<file path="config.mk">
export PLATFORM = asap7
export DESIGN_NAME = debounce_multi_flat
export DESIGN_NICKNAME = d
export VERILOG_FILES = /design/src/rtl/debounce_multi_if.sv /design/src/rtl/debounce_multi.sv /design/src/flat_wrapper.sv
export SDC_FILE = /design/constraint.sdc
export NUM_CORES = 1
export LEC_CHECK = 0
export ABC_CLOCK_PERIOD_IN_PS = 320
export BUFFER_PORTS_ARGS = -buffer_cell BUFx2_ASAP7_75t_R
export CAP_MARGIN = 20
export CORE_ASPECT_RATIO = 0.6
export CORE_UTILIZATION = 60
export CORNER = TC
export CTS_BUF_LIST = BUFx8_ASAP7_75t_R
export CTS_CLUSTER_SIZE = 20
export DETAILED_ROUTE_END_ITERATION = 8
export PLACE_DENSITY = 0.87
export SETUP_SLACK_MARGIN = 10.0
export SLEW_MARGIN = 30
export SYNTH_ARGS = -nofsm -noshare
export SYNTH_HDL_FRONTEND = slang
export SYNTH_SLANG_ARGS = --single-unit
</file>
<file path="constraint.sdc">
# times in ps, capacitances in fF
create_clock -name clk -period 320 [get_ports clk]
set_clock_uncertainty 15 [all_clocks]
set_input_delay 32 -clock clk [delete_from_list [all_inputs] [get_ports clk]]
set_output_delay 32 -clock clk [all_outputs]
set_load 10 [all_outputs]
</file>
<file path="src/rtl/debounce_multi_if.sv">
// ============================================================================
//  Module      : debounce_multi_if
//  Description : Signal bundle between a button-sampling master (board / test
//                harness) and the debounce_multi filter.
//  Revision    : 1.0  - initial release
// ----------------------------------------------------------------------------
//  Signals
//    en     sampling strobe, one clk wide              master -> slave
//    din    [N] raw asynchronous button levels         master -> slave
//    dout   [N] debounced levels                       slave  -> master
//    rise   [N] one-cycle 0->1 pulse on dout           slave  -> master
//    fall   [N] one-cycle 1->0 pulse on dout           slave  -> master
//    press  [N] rise OR auto-repeat pulse              slave  -> master
// ============================================================================
`default_nettype none

interface debounce_multi_if #(
  parameter int N = 5
) ();

  logic         en;
  logic [N-1:0] din;
  logic [N-1:0] dout;
  logic [N-1:0] rise;
  logic [N-1:0] fall;
  logic [N-1:0] press;

  modport master (
    output en,
    output din,
    input  dout,
    input  rise,
    input  fall,
    input  press
  );

  modport slave (
    input  en,
    input  din,
    output dout,
    output rise,
    output fall,
    output press
  );

endinterface

`default_nettype wire

</file>
<file path="src/rtl/debounce_multi.sv">
// ============================================================================
//  Module      : debounce_multi
//  Description : N-channel button debouncer. Each channel has a 2-flop
//                synchronizer, a symmetric counter filter evaluated on the
//                slow sampling strobe, registered one-cycle rise/fall pulses
//                and an optional auto-repeat strobe for held buttons.
//  Revision    : 1.0  - initial release
// ----------------------------------------------------------------------------
//  Ports
//    clk        in   system clock
//    rst        in   synchronous, active-high reset
//    bus.en     in   sampling strobe (one clk wide)
//    bus.din    in   [N] raw button levels, 1 = pressed
//    bus.dout   out  [N] debounced levels
//    bus.rise   out  [N] one-cycle pulse on dout 0->1
//    bus.fall   out  [N] one-cycle pulse on dout 1->0
//    bus.press  out  [N] rise OR auto-repeat pulse
// ============================================================================
`default_nettype none

module debounce_multi #(
  parameter int N            = 5,
  parameter int STABLE       = 3,
  parameter int REPEAT_EN    = 0,
  parameter int REPEAT_DELAY = 100,
  parameter int REPEAT_RATE  = 20
) (
  input  logic            clk,
  input  logic            rst,
  debounce_multi_if.slave bus
);

  // --------------------------------------------------------------------------
  // Constants
  // --------------------------------------------------------------------------
  localparam int c_cnt_w = $clog2(STABLE + 1);
  localparam int c_rc_w  = $clog2(REPEAT_DELAY + 1);

  localparam logic [c_cnt_w-1:0] c_cnt_last = c_cnt_w'(STABLE - 1);
  localparam logic [c_cnt_w-1:0] c_cnt_one  = c_cnt_w'(1);

  // The repeat counter fires on the strobe that would take it to
  // REPEAT_DELAY, so it never actually holds that value and cannot wrap.
  localparam logic [c_rc_w-1:0]  c_rc_last  = c_rc_w'(REPEAT_DELAY - 1);
  localparam logic [c_rc_w-1:0]  c_rc_one   = c_rc_w'(1);

  // After a repeat the counter restarts REPEAT_RATE strobes short of the
  // threshold. A rate at or above the delay cannot be represented that way,
  // so it restarts from zero instead.
  localparam int c_reload_int =
    (REPEAT_RATE >= REPEAT_DELAY) ? 0 : (REPEAT_DELAY - REPEAT_RATE);
  localparam logic [c_rc_w-1:0]  c_rc_reload = c_rc_w'(c_reload_int);

  // --------------------------------------------------------------------------
  // State
  // --------------------------------------------------------------------------
  logic [N-1:0]         sync1_q;
  logic [N-1:0]         sync2_q;

  logic [N-1:0]         dout_q,  dout_d;
  logic [N-1:0]         rise_q,  rise_d;
  logic [N-1:0]         fall_q,  fall_d;
  logic [N-1:0]         press_q, press_d;
  logic [N-1:0]         rep_d;

  logic [c_cnt_w-1:0]   cnt_q [N];
  logic [c_cnt_w-1:0]   cnt_d [N];
  logic [c_rc_w-1:0]    rc_q  [N];
  logic [c_rc_w-1:0]    rc_d  [N];

  // --------------------------------------------------------------------------
  // Next-state logic
  // --------------------------------------------------------------------------
  always_comb begin
    dout_d  = dout_q;
    rise_d  = '0;
    fall_d  = '0;
    rep_d   = '0;
    for (int i = 0; i < N; i++) begin
      cnt_d[i] = cnt_q[i];
      rc_d[i]  = rc_q[i];
    end

    if (bus.en) begin
      for (int i = 0; i < N; i++) begin
        // Filter: any sample agreeing with the current level restarts the
        // count, so only STABLE consecutive contrary samples are accepted.
        if (sync2_q[i] == dout_q[i]) begin
          cnt_d[i] = '0;
        end else if (cnt_q[i] == c_cnt_last) begin
          dout_d[i] = sync2_q[i];
          cnt_d[i]  = '0;
          rise_d[i] = sync2_q[i];
          fall_d[i] = ~sync2_q[i];
        end else begin
          cnt_d[i] = cnt_q[i] + c_cnt_one;
        end

        // Auto-repeat: only counts strobes on which the button was already
        // accepted as held and stays held, so a repeat can never coincide
        // with the rise or the fall of the same channel.
        if (REPEAT_EN != 0) begin
          if (rise_d[i] || fall_d[i] || !dout_q[i]) begin
            rc_d[i] = '0;
          end else if (rc_q[i] == c_rc_last) begin
            rep_d[i] = 1'b1;
            rc_d[i]  = c_rc_reload;
          end else begin
            rc_d[i] = rc_q[i] + c_rc_one;
          end
        end else begin
          rc_d[i] = '0;
        end
      end
    end

    press_d = rise_d | rep_d;
  end

  // --------------------------------------------------------------------------
  // Registers
  // --------------------------------------------------------------------------
  always_ff @(posedge clk) begin
    if (rst) begin
      sync1_q <= '0;
      sync2_q <= '0;
      dout_q  <= '0;
      rise_q  <= '0;
      fall_q  <= '0;
      press_q <= '0;
      for (int i = 0; i < N; i++) begin
        cnt_q[i] <= '0;
        rc_q[i]  <= '0;
      end
    end else begin
      // Synchronizer runs every clock, independent of the strobe.
      sync1_q <= bus.din;
      sync2_q <= sync1_q;
      dout_q  <= dout_d;
      // Pulses are recomputed every clock, so they drop after one cycle
      // even when the strobe is held high.
      rise_q  <= rise_d;
      fall_q  <= fall_d;
      press_q <= press_d;
      for (int i = 0; i < N; i++) begin
        cnt_q[i] <= cnt_d[i];
        rc_q[i]  <= rc_d[i];
      end
    end
  end

  // --------------------------------------------------------------------------
  // Outputs
  // --------------------------------------------------------------------------
  assign bus.dout  = dout_q;
  assign bus.rise  = rise_q;
  assign bus.fall  = fall_q;
  assign bus.press = press_q;

endmodule

`default_nettype wire

</file>
<file path="src/flat_wrapper.sv">
// flat-port wrapper written by rule: the top's interface ports become plain ports
module debounce_multi_flat 
#(
  parameter int N            = 5,
  parameter int STABLE       = 3,
  parameter int REPEAT_EN    = 0,
  parameter int REPEAT_DELAY = 100,
  parameter int REPEAT_RATE  = 20
)
  (clk, rst, bus_en, bus_din, bus_dout, bus_rise, bus_fall, bus_press);
  debounce_multi_if #(.N(N)) bus_i ();
  input  logic clk;
  input  logic rst;
  input wire logic [$bits(bus_i.en)-1:0] bus_en;
  input wire logic [$bits(bus_i.din)-1:0] bus_din;
  output wire logic [$bits(bus_i.dout)-1:0] bus_dout;
  output wire logic [$bits(bus_i.rise)-1:0] bus_rise;
  output wire logic [$bits(bus_i.fall)-1:0] bus_fall;
  output wire logic [$bits(bus_i.press)-1:0] bus_press;
  assign bus_i.en = bus_en;
  assign bus_i.din = bus_din;
  assign bus_dout = bus_i.dout;
  assign bus_rise = bus_i.rise;
  assign bus_fall = bus_i.fall;
  assign bus_press = bus_i.press;
  debounce_multi #(.N(N), .STABLE(STABLE), .REPEAT_EN(REPEAT_EN), .REPEAT_DELAY(REPEAT_DELAY), .REPEAT_RATE(REPEAT_RATE)) u_core (.clk(clk), .rst(rst), .bus(bus_i));
endmodule
</file>
==> summary.md, run 1 <==
| Metric | Value |
|---|---|
| Status | `finished, final reports clean` |
| Fin Setup TNS | `0 ps` |
| P_leak | `20.90 nW` |
| Worst endpoint required time | `273 ps` |
| IO Pins | `28` |
| Unrepaired setup endpoints after global routing | `no` |
| Die width | `9.399 um` |
| Sw Ratio | `0.2084` |
| Startpoint types | `flip-flop` |
| CTS buffer count | `5` |
| Dominant cells by area after synthesis | `DFFHQNx1 (52%), AND4x1 (7.8%), INVx1 (6.7%)` |
| Syn_area_per_cell | `0.1418 um^2` |
| Pint | `0.2033 mW` |
| Pin count of the biggest net entering global routing | `41` |
| Die area | `60.52 um^2` |
| Critical Path Fanout Max | `3` |
| Drt wl/cell | `1.450 um` |
| Final setup fails | `0` |
| Core box area | `31.73 um^2` |
| Fin. Hold Viols | `0` |
| Setup Fix Bufs, Post-CTS | `0` |
| Max-slew headroom | `0.8092` |
| Drt total wl | `290 um` |
| Share of layout cells above drive strength 1 | `0.4286` |
| Final GP Congestion | `0.5171` |
| CTS H-Tree Depth | `2` |
| Clock Latency Late Sink | `47 ps` |
| Tmin final | `218.6 ps` |
| # clock sinks | `35` |
| Clock power frac | `0.430` |
| Post-synth top area cell | `DFFHQNx1` |
| DRT antenna net count | `0` |
| Root Buffer | `BUFx8` |
| Seq/Total Area, Yosys | `0.5178` |
| Crit path capture type | `output pin` |
| Worst setup path class | `flip-flop to output pin` |
| Initial Util | `0.6213` |
| Top-area cell type share of the netlist area | `0.5178` |
| Netlist cell types | `17` |
| Seq pwr share | `0.521` |
| Mapped Area | `19.71 um^2` |
| Clk buf depth | `2` |
| CTS tree | `built` |
| Post-synth top cells | `DFFHQNx1 (35), INVx1 (30), AND4x1 (15)` |
| DPL Wire Length | `211.2 um` |
| Vias per cell | `6.245` |
| Comb pwr share | `0.049` |
| Gr usage total | `0.06536` |
| TritonRoute pass-1 iters | `4` |
| Top-count cell post-synth | `DFFHQNx1` |
| Maxcap violations | `0` |
| Mapped Cells | `139` |
| Max VDD drop | `0.002632 V` |
| Net Switching | `0.05351 mW` |
| Filler cells | `142` |
| Max Slew Vio Count | `0` |
| Total gr overflow | `0` |
| DR iter-0 viols | `69` |
| Worst Path Arrival | `172 ps` |
| Global-route wire length before repair | `501 um` |
| Yosys reg bits | `35` |
| Die H | `6.439 um` |
| Row count | `16` |
| Synthesis Warnings | `2` |
| Slew of the pin with the lowest slew margin | `61.04 ps` |
| # port buffers | `27` |
| DRC viols | `0` |
| Vias in the first global route | `1232` |
| Power Dens Cells | `11250 nW/um^2` |
| Async set-reset flop share out of synthesis | `0` |
| Nets | `175` |
| Via count | `1249` |
| Peak Freq | `4.574 GHz` |
| Worst hold path class | `input port to flip-flop` |
| Worst-path clk slew | `14 ps` |
| Syn nets | `147` |
| Final period util | `0.6833` |
| Area Growth Syn to Fin | `15.83%` |
| Post-synth top flop | `DFFHQNx1` |
| Antenna Cells | `0` |
| Tot Pwr | `0.2568 mW` |
## layout by cell type (no fill, tap or decap)
cell type,n
OR4x1,5
AND4x1,15
AND3x1,5
AO32x2,9
DFFHQNx1,35
INVx1,30
AO32x1,1
XOR2x2,5
NOR2x1,5
BUFx8,6
INVx6,1
BUFx2,33
AND2x2,5
INVx2,2
OA211x2,5
INVx3,1
AND4x2,5
## metal layers
metal	share of wire	vias up	wire, um	global-route usage
M1	-	523	-	-
M2	0.37	642	106	0.1303
M3	0.49	65	143	0.1247
M4	0.093	19	27	0.03530
M5	0.041	0	12	0.03266
M6	0	0	0	0
M7	0	-	0	0
## critical path, stage by stage, from the launching register on
cell      delay (ps)
DFFHQNx1          61
INVx1             21
BUFx2             41
## logic make-up after synthesis
group	count (synthesis)	share of synthesized area
AO/OA/AOI/OAI	15	0.09541
XOR/XNOR	5	0.04068
flip-flops	35	0.5178
AND/OR/NAND/NOR	40	0.1997
buffers and inverters	44	0.1464
## worst paths after layout
kind	from	to	slack [ps]	cells after the start
max	u_core.bus.dout[4]	bus_dout[4]	101	2
min	bus_din[2]	u_core.sync1_q[2]	6	3
max reg2reg	u_core.cnt_q[0][5]	u_core.bus.rise[2]	145	3
min reg2reg	u_core.sync1_q[4]	u_core.sync2_q[4]	34	1
## repair_timing
action	in CTS	in global routing
setup endpoints to repair	0	0
gates resized for setup	0	0
hold buffers	6	0
endpoints found under the hold margin	10	0
## sequential cells by signal, summed over array words and instances (netlist names)
register	flops
u_core.bus.fall	5
u_core.sync1_q	5
u_core.bus.dout	5
u_core.bus.rise	5
u_core.cnt_q	10
u_core.sync2_q	5
## per-stage QoR
| step | area, um^2 | setup slack [ps] | std cells | hold slack [ps] | util |
|---|---|---|---|---|---|
| 2_1_floorplan | 19.71 | 124.7 | 139 | 23.05 | - |
| 3_3_place_gp | 21.21 | 119.2 | 186 | 34.15 | 0.6687 |
| 3_5_place_dp | 21.21 | 115.2 | 186 | 34.15 | 0.6687 |
| 4_1_cts | 22.83 | 101.7 | 200 | 5.464 | 0.7197 |
| 5_1_grt | 22.83 | 94.34 | 200 | 5.230 | 0.7197 |
| 6_report | 22.83 | 101.4 | 200 | 6.217 | 0.7197 |
## final cells by class
cell class              count  area, um^2  share of cell area
inverters                  32       1.487             0.06513
flip-flops and latches     35       10.21              0.4470
clock buffers               6       1.050             0.04598
well taps                  32      0.9331             0.04087
repair buffers             33       2.406              0.1054
clock inverters             2      0.1312            0.005747
multi-input cells          60       6.619              0.2899
## power groups by stage
stage / registers (mW) / clock network [mW] / logic, mW
2_1_floorplan: 0.137 / 0 / 0.0121
3_3_place_gp: 0.138 / 0 / 0.0109
3_5_place_dp: 0.138 / 0 / 0.0113
4_1_cts: 0.134 / 0.112 / 0.0125
5_1_grt: 0.134 / 0.116 / 0.0131
6_report: 0.134 / 0.110 / 0.0127
No activity file was read; power rests on OpenSTA's default activity.
==> inputs of run 2 (changes only) <==
--- a/config.mk
+++ b/config.mk
@@ -5,16 +5,16 @@
 export SDC_FILE = /design/constraint.sdc
 export NUM_CORES = 1
 export LEC_CHECK = 0
-export ABC_CLOCK_PERIOD_IN_PS = 320
+export ABC_CLOCK_PERIOD_IN_PS = 200
 export BUFFER_PORTS_ARGS = -buffer_cell BUFx2_ASAP7_75t_R
 export CAP_MARGIN = 20
 export CORE_ASPECT_RATIO = 0.6
-export CORE_UTILIZATION = 60
+export CORE_UTILIZATION = 51
 export CORNER = TC
 export CTS_BUF_LIST = BUFx8_ASAP7_75t_R
 export CTS_CLUSTER_SIZE = 20
 export DETAILED_ROUTE_END_ITERATION = 8
-export PLACE_DENSITY = 0.87
+export PLACE_DENSITY = 0.79
 export SETUP_SLACK_MARGIN = 10.0
 export SLEW_MARGIN = 30
 export SYNTH_ARGS = -nofsm -noshare
==> constraint.sdc (replaced) <==
# times in ps, capacitances in fF
create_clock -name clk -period 200 [get_ports clk]
set_clock_uncertainty 15 [all_clocks]
set_input_delay 20 -clock clk [delete_from_list [all_inputs] [get_ports clk]]
set_output_delay 20 -clock clk [all_outputs]
set_load 10 [all_outputs]
==> summary.md, run 2 (synthesized netlist as in run 1, its figures left out) <==
| Metric | Value |
|---|---|
| M4 WL post-DR | `31 um (was 27 um)` |
| Critical Path Fanout Max | `3 (unchanged)` |
| Status | `finished, final reports clean (unchanged)` |
| TritonRoute pass-1 iters | `3 (was 4)` |
| Pin count of the biggest net entering global routing | `41 (unchanged)` |
| Initial Util | `0.5374 (was 0.6213)` |
| Vias per cell | `6.093 (was 6.245)` |
| Clk buf depth | `2 (unchanged)` |
| Nets | `187 (was 175)` |
| CTS tree | `built (unchanged)` |
| # port buffers | `27 (unchanged)` |
| M2 WL | `117 um (was 106 um)` |
| Unrepaired setup endpoints after global routing | `yes (was no)` |
| DPL Wire Length | `213.4 um (was 211.2 um)` |
| Power Dens Cells | `17510 nW/um^2 (was 11250 nW/um^2)` |
| P_leak | `23.63 nW (was 20.90 nW)` |
| Row count | `17 (was 16)` |
| Tot Pwr | `0.4249 mW (was 0.2568 mW)` |
| Worst Path Arrival | `154 ps (was 172 ps)` |
| Final GP Congestion | `0.5242 (was 0.5171)` |
| # clock sinks | `35 (unchanged)` |
| Most frequent cells in the layout | `DFFHQNx1 (35), BUFx2 (34), INVx1 (26), AND4x1 (15), AO32x2 (9) (was DFFHQNx1 (35), BUFx2 (33), INVx1 (30), AND4x1 (15), AO32x2 (9))` |
| Vias in the first global route | `1282 (was 1232)` |
| Die width | `10.03 um (was 9.399 um)` |
| IO Pins | `28 (unchanged)` |
| Register bank with the most flops | `u_core.cnt_q (unchanged)` |
| Die area | `68.34 um^2 (was 60.52 um^2)` |
| Global-route wire length before repair | `528 um (was 501 um)` |
| Worst-path clk slew | `15 ps (was 14 ps)` |
| Area Growth Syn to Fin | `23.08% (was 15.83%)` |
| Worst hold path class | `input port to flip-flop (unchanged)` |
| DR iter-0 viols | `49 (was 69)` |
| Critical path, cell by cell | `INVx2 -> BUFx6f (was INVx1 -> BUFx2)` |
| Setup crit end | `bus_dout[4] (unchanged)` |
| Seq pwr share | `0.504 (was 0.521)` |
| Crit path capture type | `output pin (unchanged)` |
| Final setup fails | `0 (unchanged)` |
| Net Switching | `0.08306 mW (was 0.05351 mW)` |
| Clock power frac | `0.442 (was 0.430)` |
| Comb pwr share | `0.054 (was 0.049)` |
| Pint | `0.3419 mW (was 0.2033 mW)` |
| Max-slew headroom | `0.8389 (was 0.8092)` |
| Startpoint types | `flip-flop (unchanged)` |
| DRT antenna net count | `0 (unchanged)` |
| Sw Ratio | `0.1955 (was 0.2084)` |
| Crit. Startpoint | `u_core.bus.dout[4] (unchanged)` |
| WL M3 | `142 um (was 143 um)` |
| Max Slew Vio Count | `0 (unchanged)` |
| Max reg flops | `10 (unchanged)` |
| Tmin final | `188.6 ps` |
| Max VDD drop | `0.004819 V (was 0.002632 V)` |
| R2r endpoint | `u_core.bus.dout[1] (was u_core.bus.rise[2])` |
| Total gr overflow | `0 (unchanged)` |
| Via count | `1304 (was 1249)` |
| Worst endpoint required time | `165 ps (was 273 ps)` |
| Worst setup path class | `flip-flop to output pin (unchanged)` |
| Fin. Hold Viols | `0 (unchanged)` |
| Root Buffer | `BUFx8 (unchanged)` |
| R2r setup slk | `24 ps (was 145 ps)` |
| Gr usage total | `0.06255 (was 0.06536)` |
| Commonest non-fill, non-tap cell in the layout | `DFFHQNx1 (unchanged)` |
| Drt total wl | `310 um (was 290 um)` |
| Fin Setup TNS | `0 ps (unchanged)` |
| CP peak stage delay | `62 ps (was 61 ps)` |
| Clock Latency Late Sink | `47 ps (about the same)` |
| Reg2reg start | `u_core.sync2_q[1] (was u_core.cnt_q[0][5])` |
| Share of layout cells above drive strength 1 | `0.4889 (was 0.4286)` |
| Antenna Cells | `0 (unchanged)` |
| CTS buffer count | `5 (unchanged)` |
| Drt wl/cell | `1.449 um (was 1.450 um)` |
| R2R depth | `3 (unchanged)` |
| Slew of the pin with the lowest slew margin | `51.56 ps (was 61.04 ps)` |
| Maxcap violations | `0 (unchanged)` |
| Slowest-stage cell, CP | `DFFHQNx1 (unchanged)` |
| Final period util | `0.9432` |
| Peak Freq | `5.301 GHz` |
| Die H | `6.816 um (was 6.439 um)` |
| Core box area | `36.68 um^2 (was 31.73 um^2)` |
| DRC viols | `0 (unchanged)` |
| CTS H-Tree Depth | `2 (unchanged)` |
==> run 2: cell count changes in the layout (fill, tap and decap cells not counted), moves of 2 or more <==
cell    before  now
BUFx3        0    7
INVx1       30   26
INVx2        2    6
BUFx4f       0    2
BUFx6f       0    2
==> run 2: power by group through the flow <==
stage / Sequential [mW] / Clock [mW] / Combinational [mW]
6_report: 0.214 / 0.188 / 0.0230
5_1_grt: 0.214 / 0.198 / 0.0240
4_1_cts: 0.214 / 0.190 / 0.0229
3_5_place_dp: 0.220 / 0 / 0.0185
3_3_place_gp: 0.220 / 0 / 0.0180
2_1_floorplan: 0.220 / 0 / 0.0193
==> run 2: layout make-up <==
class	instances	area, um^2
multi-input combinational	60	6.619
clock buffer	7	1.225
sequential	35	10.21
fill	170	12.42
tap	34	0.9914
timing repair buffer	45	3.616
inverter	32	1.560
clock inverter	1	0.04374
==> run 2: worst min path at each step <==
stage,start,to,cells past startpoint
3_5_place_dp,bus_din[1],u_core.sync1_q[1],2
5_1_grt,bus_en,u_core.cnt_q[0][7],3
3_3_place_gp,bus_din[0],u_core.sync1_q[0],2
4_1_cts,bus_en,u_core.cnt_q[0][7],3
6_report,bus_en,u_core.cnt_q[0][7],3
2_1_floorplan,bus_din[0],u_core.sync1_q[0],1
==> run 2: timing repair <==
item / 4_1_cts / 5_1_grt
hold endpoints to repair: 10 / 0
hold buffers: 13 / 0
resized for setup: 9 / 5
setup buffers: 4 / 0
endpoints found under the setup margin: 5 / 4
==> run 2: worst max-delay path: cells and delay by family, from the launching register on <==
kind	cells	cell delay [ps]
buffers and inverters	2	44
DFF	1	62
==> run 2: metal layers <==
metal	part of all wire	GRT usage
M4	0.10	0.03597
M6	0	0
M3	0.46	0.1219
M2	0.38	0.1178
M7	0	0
M5	0.058	0.03460
==> run 2: stage by stage <==
stage / util / hold WS [ps] / area, um^2 / setup WS [ps] / instances
2_1_floorplan: - / 11.05 / 19.76 / 10.25 / 139
3_3_place_gp: 0.5835 / 27.71 / 21.40 / 19.06 / 189
3_5_place_dp: 0.5835 / 27.95 / 21.40 / 16.98 / 189
4_1_cts: 0.6578 / 7.922 / 24.13 / 8.487 / 214
5_1_grt: 0.6614 / 8.034 / 24.26 / 7.186 / 214
6_report: 0.6614 / 7.880 / 24.26 / 11.35 / 214
==> inputs of run 3 (changes only) <==
--- a/config.mk
+++ b/config.mk
@@ -15,6 +15,7 @@
 export CTS_CLUSTER_SIZE = 20
 export DETAILED_ROUTE_END_ITERATION = 8
 export PLACE_DENSITY = 0.79
+export RECOVER_POWER = 50
 export SETUP_SLACK_MARGIN = 10.0
 export SLEW_MARGIN = 30
 export SYNTH_ARGS = -nofsm -noshare
==> summary.md, run 3 (synthesized netlist as in run 1, its figures left out) <==
| Metric | Value |
|---|---|
| Status | `finished, final reports clean (unchanged)` |
| Hold Path End | `u_core.sync2_q[0] (was u_core.cnt_q[0][7])` |
| Fin Setup TNS | `0 ps (unchanged)` |
| DRT antenna net count | `0 (unchanged)` |
| P_leak | `23.53 nW (was 23.63 nW)` |
| Crit path capture type | `flip-flop (was output pin)` |
| Gr usage total | `0.06255 (unchanged)` |
| Net Switching | `0.08324 mW (was 0.08306 mW)` |
| Tmin final | `192.9 ps (was 188.6 ps)` |
| Slew of the pin with the lowest slew margin | `121.8 ps (was 51.56 ps)` |
| Root Buffer | `BUFx8 (unchanged)` |
| Antenna Cells | `0 (unchanged)` |
| Via count | `1343 (was 1304)` |
| Max VDD drop | `0.004819 V (about the same)` |
| Pint | `0.3418 mW (was 0.3419 mW)` |
| Worst hold path class | `input port to flip-flop (unchanged)` |
| # port buffers | `27 (unchanged)` |
| Comb pwr share | `0.053 (was 0.054)` |
| Reg2reg start | `u_core.cnt_q[0][7] (was u_core.sync2_q[1])` |
| Initial Util | `0.5374 (unchanged)` |
| R2R depth | `3 (unchanged)` |
| Critical Path Fanout Max | `40 (was 3)` |
| CTS H-Tree Depth | `2 (unchanged)` |
| Row count | `17 (unchanged)` |
| IO Pins | `28 (unchanged)` |
| Core box area | `36.68 um^2 (unchanged)` |
| Clock Latency Late Sink | `47 ps (about the same)` |
| Final setup fails | `0 (unchanged)` |
| DR iter-0 viols | `53 (was 49)` |
| Commonest non-fill, non-tap cell in the layout | `DFFHQNx1 (unchanged)` |
| Worst endpoint required time | `219 ps (was 165 ps)` |
| Seq pwr share | `0.504 (about the same)` |
| DRC viols | `0 (unchanged)` |
| Max reg flops | `10 (unchanged)` |
| Filler cells | `170 (unchanged)` |
| Worst setup path class | `input port to flip-flop (was flip-flop to output pin)` |
| Placement Cell Area | `21.40 um^2 (unchanged)` |
| Final WS setup | `7.111 ps (was 11.35 ps)` |
| WHS Path Cells | `4 (was 3)` |
| R2r endpoint | `u_core.bus.rise[3] (was u_core.bus.dout[1])` |
| Place WS | `16.98 ps (unchanged)` |
| Register bank with the most flops | `u_core.cnt_q (unchanged)` |
| Startpoint types | `input port (was flip-flop)` |
| Drt wl/cell | `1.463 um (was 1.449 um)` |
| DPL Wire Length | `213.4 um (unchanged)` |
| Most frequent cells in the layout | `DFFHQNx1 (35), BUFx2 (34), INVx1 (26), AND4x1 (15), AO32x2 (9) (unchanged)` |
| R2r setup slk | `24 ps (about the same)` |
| Min-delay src | `rst (was bus_en)` |
| Share of layout cells above drive strength 1 | `0.4889 (unchanged)` |
| Pin count of the biggest net entering global routing | `41 (unchanged)` |
| Fin. Hold Viols | `0 (unchanged)` |
| Footprint of the multi-input gates | `6.619 um^2 (unchanged)` |
| Unrepaired setup endpoints after global routing | `yes (unchanged)` |
| Sw Ratio | `0.1958 (was 0.1955)` |
| Vias per cell | `6.276 (was 6.093)` |
| Vias in the first global route | `1282 (unchanged)` |
| Global-route wire length before repair | `528 um (unchanged)` |
| Total gr overflow | `0 (unchanged)` |
| TritonRoute pass-1 iters | `5 (was 3)` |
| Die area | `68.34 um^2 (unchanged)` |
| Die width | `10.03 um (unchanged)` |
| Tot Pwr | `0.4250 mW (was 0.4249 mW)` |
| Power Dens Cells | `17560 nW/um^2 (was 17510 nW/um^2)` |
| Drt total wl | `313 um (was 310 um)` |
| Worst Path Arrival | `212 ps (was 154 ps)` |
| Max-slew headroom | `0.6195 (was 0.8389)` |
| Worst-path clk slew | `14 ps (was 15 ps)` |
| Maxcap violations | `0 (unchanged)` |
| Final instance area | `24.20 um^2 (was 24.26 um^2)` |
| # clock sinks | `35 (unchanged)` |
| Clk buf depth | `2 (unchanged)` |
| Clock power frac | `0.443 (was 0.442)` |
| Final period util | `0.9644 (was 0.9432)` |
| Peak Freq | `5.184 GHz (was 5.301 GHz)` |
| Register area | `10.21 um^2 (unchanged)` |
| Max Slew Vio Count | `0 (unchanged)` |
| CTS buffer count | `5 (unchanged)` |
| Final GP Congestion | `0.5242 (unchanged)` |
| Nets | `187 (unchanged)` |
| Die H | `6.816 um (unchanged)` |
| CTS tree | `built (unchanged)` |
| Area Growth Syn to Fin | `22.78% (was 23.08%)` |
run 3: what timing repair did:
item | in CTS | in global routing
hold buffers | 13 | 0
setup endpoints to repair | 5 | 4
gates resized for setup | 9 | 5
endpoints found under the hold margin | 10 | 0
setup buffers | 4 | 0
run 3: stage by stage:
step                hold slack, ps    util  std cells
global placement             27.71  0.5835        189
global route                 8.034  0.6598        214
detailed placement           27.95  0.5835        189
finish                       7.400  0.6598        214
CTS                          7.922  0.6578        214
floorplan                    11.05       -        139
run 3: how the worst max path moves through the flow:
stage,start,to,slack (ps),cells after the start
3_5_place_dp,rst,u_core.cnt_q[0][1],17,4
6_report,rst,u_core.cnt_q[0][1],7,6
3_3_place_gp,bus_en,u_core.bus.rise[4],19,4
4_1_cts,u_core.bus.dout[4],bus_dout[4],8,2
2_1_floorplan,u_core.bus.dout[3],u_core.bus.dout[3],10,2
5_1_grt,rst,u_core.cnt_q[0][1],4,6
run 3: final cells by class:
| type | count | share of cell area |
|---|---|---|
| inverters | 32 | 0.06205 |
| flip-flops and latches | 35 | 0.4217 |
| multi-input cells | 60 | 0.2735 |
| repair buffers | 45 | 0.1494 |
| well taps | 34 | 0.04096 |
| clock inverters | 1 | 0.001807 |
| clock buffers | 7 | 0.05060 |
run 3: critical path, stage by stage:
cell and delay, ps:
BUFx2 15, BUFx2 17, BUFx2 26, INVx2 57, AND4x1 41, AO32x2 28
run 3: power groups by stage:
stage / Sequential, mW / Clock [mW] / Combinational [mW]
floorplan: 0.220 / 0 / 0.0193
global placement: 0.220 / 0 / 0.0180
detailed placement: 0.220 / 0 / 0.0185
CTS: 0.214 / 0.190 / 0.0229
global route: 0.214 / 0.198 / 0.0237
finish: 0.214 / 0.188 / 0.0227
run 3: per-layer routing:
metal,vias up,wire length [um],track usage
M6,0,0,0
M2,656,115,0.1178
M7,-,0,0
M4,35,35,0.03597
M1,547,-,-
M5,2,21,0.03460
M3,103,141,0.1219
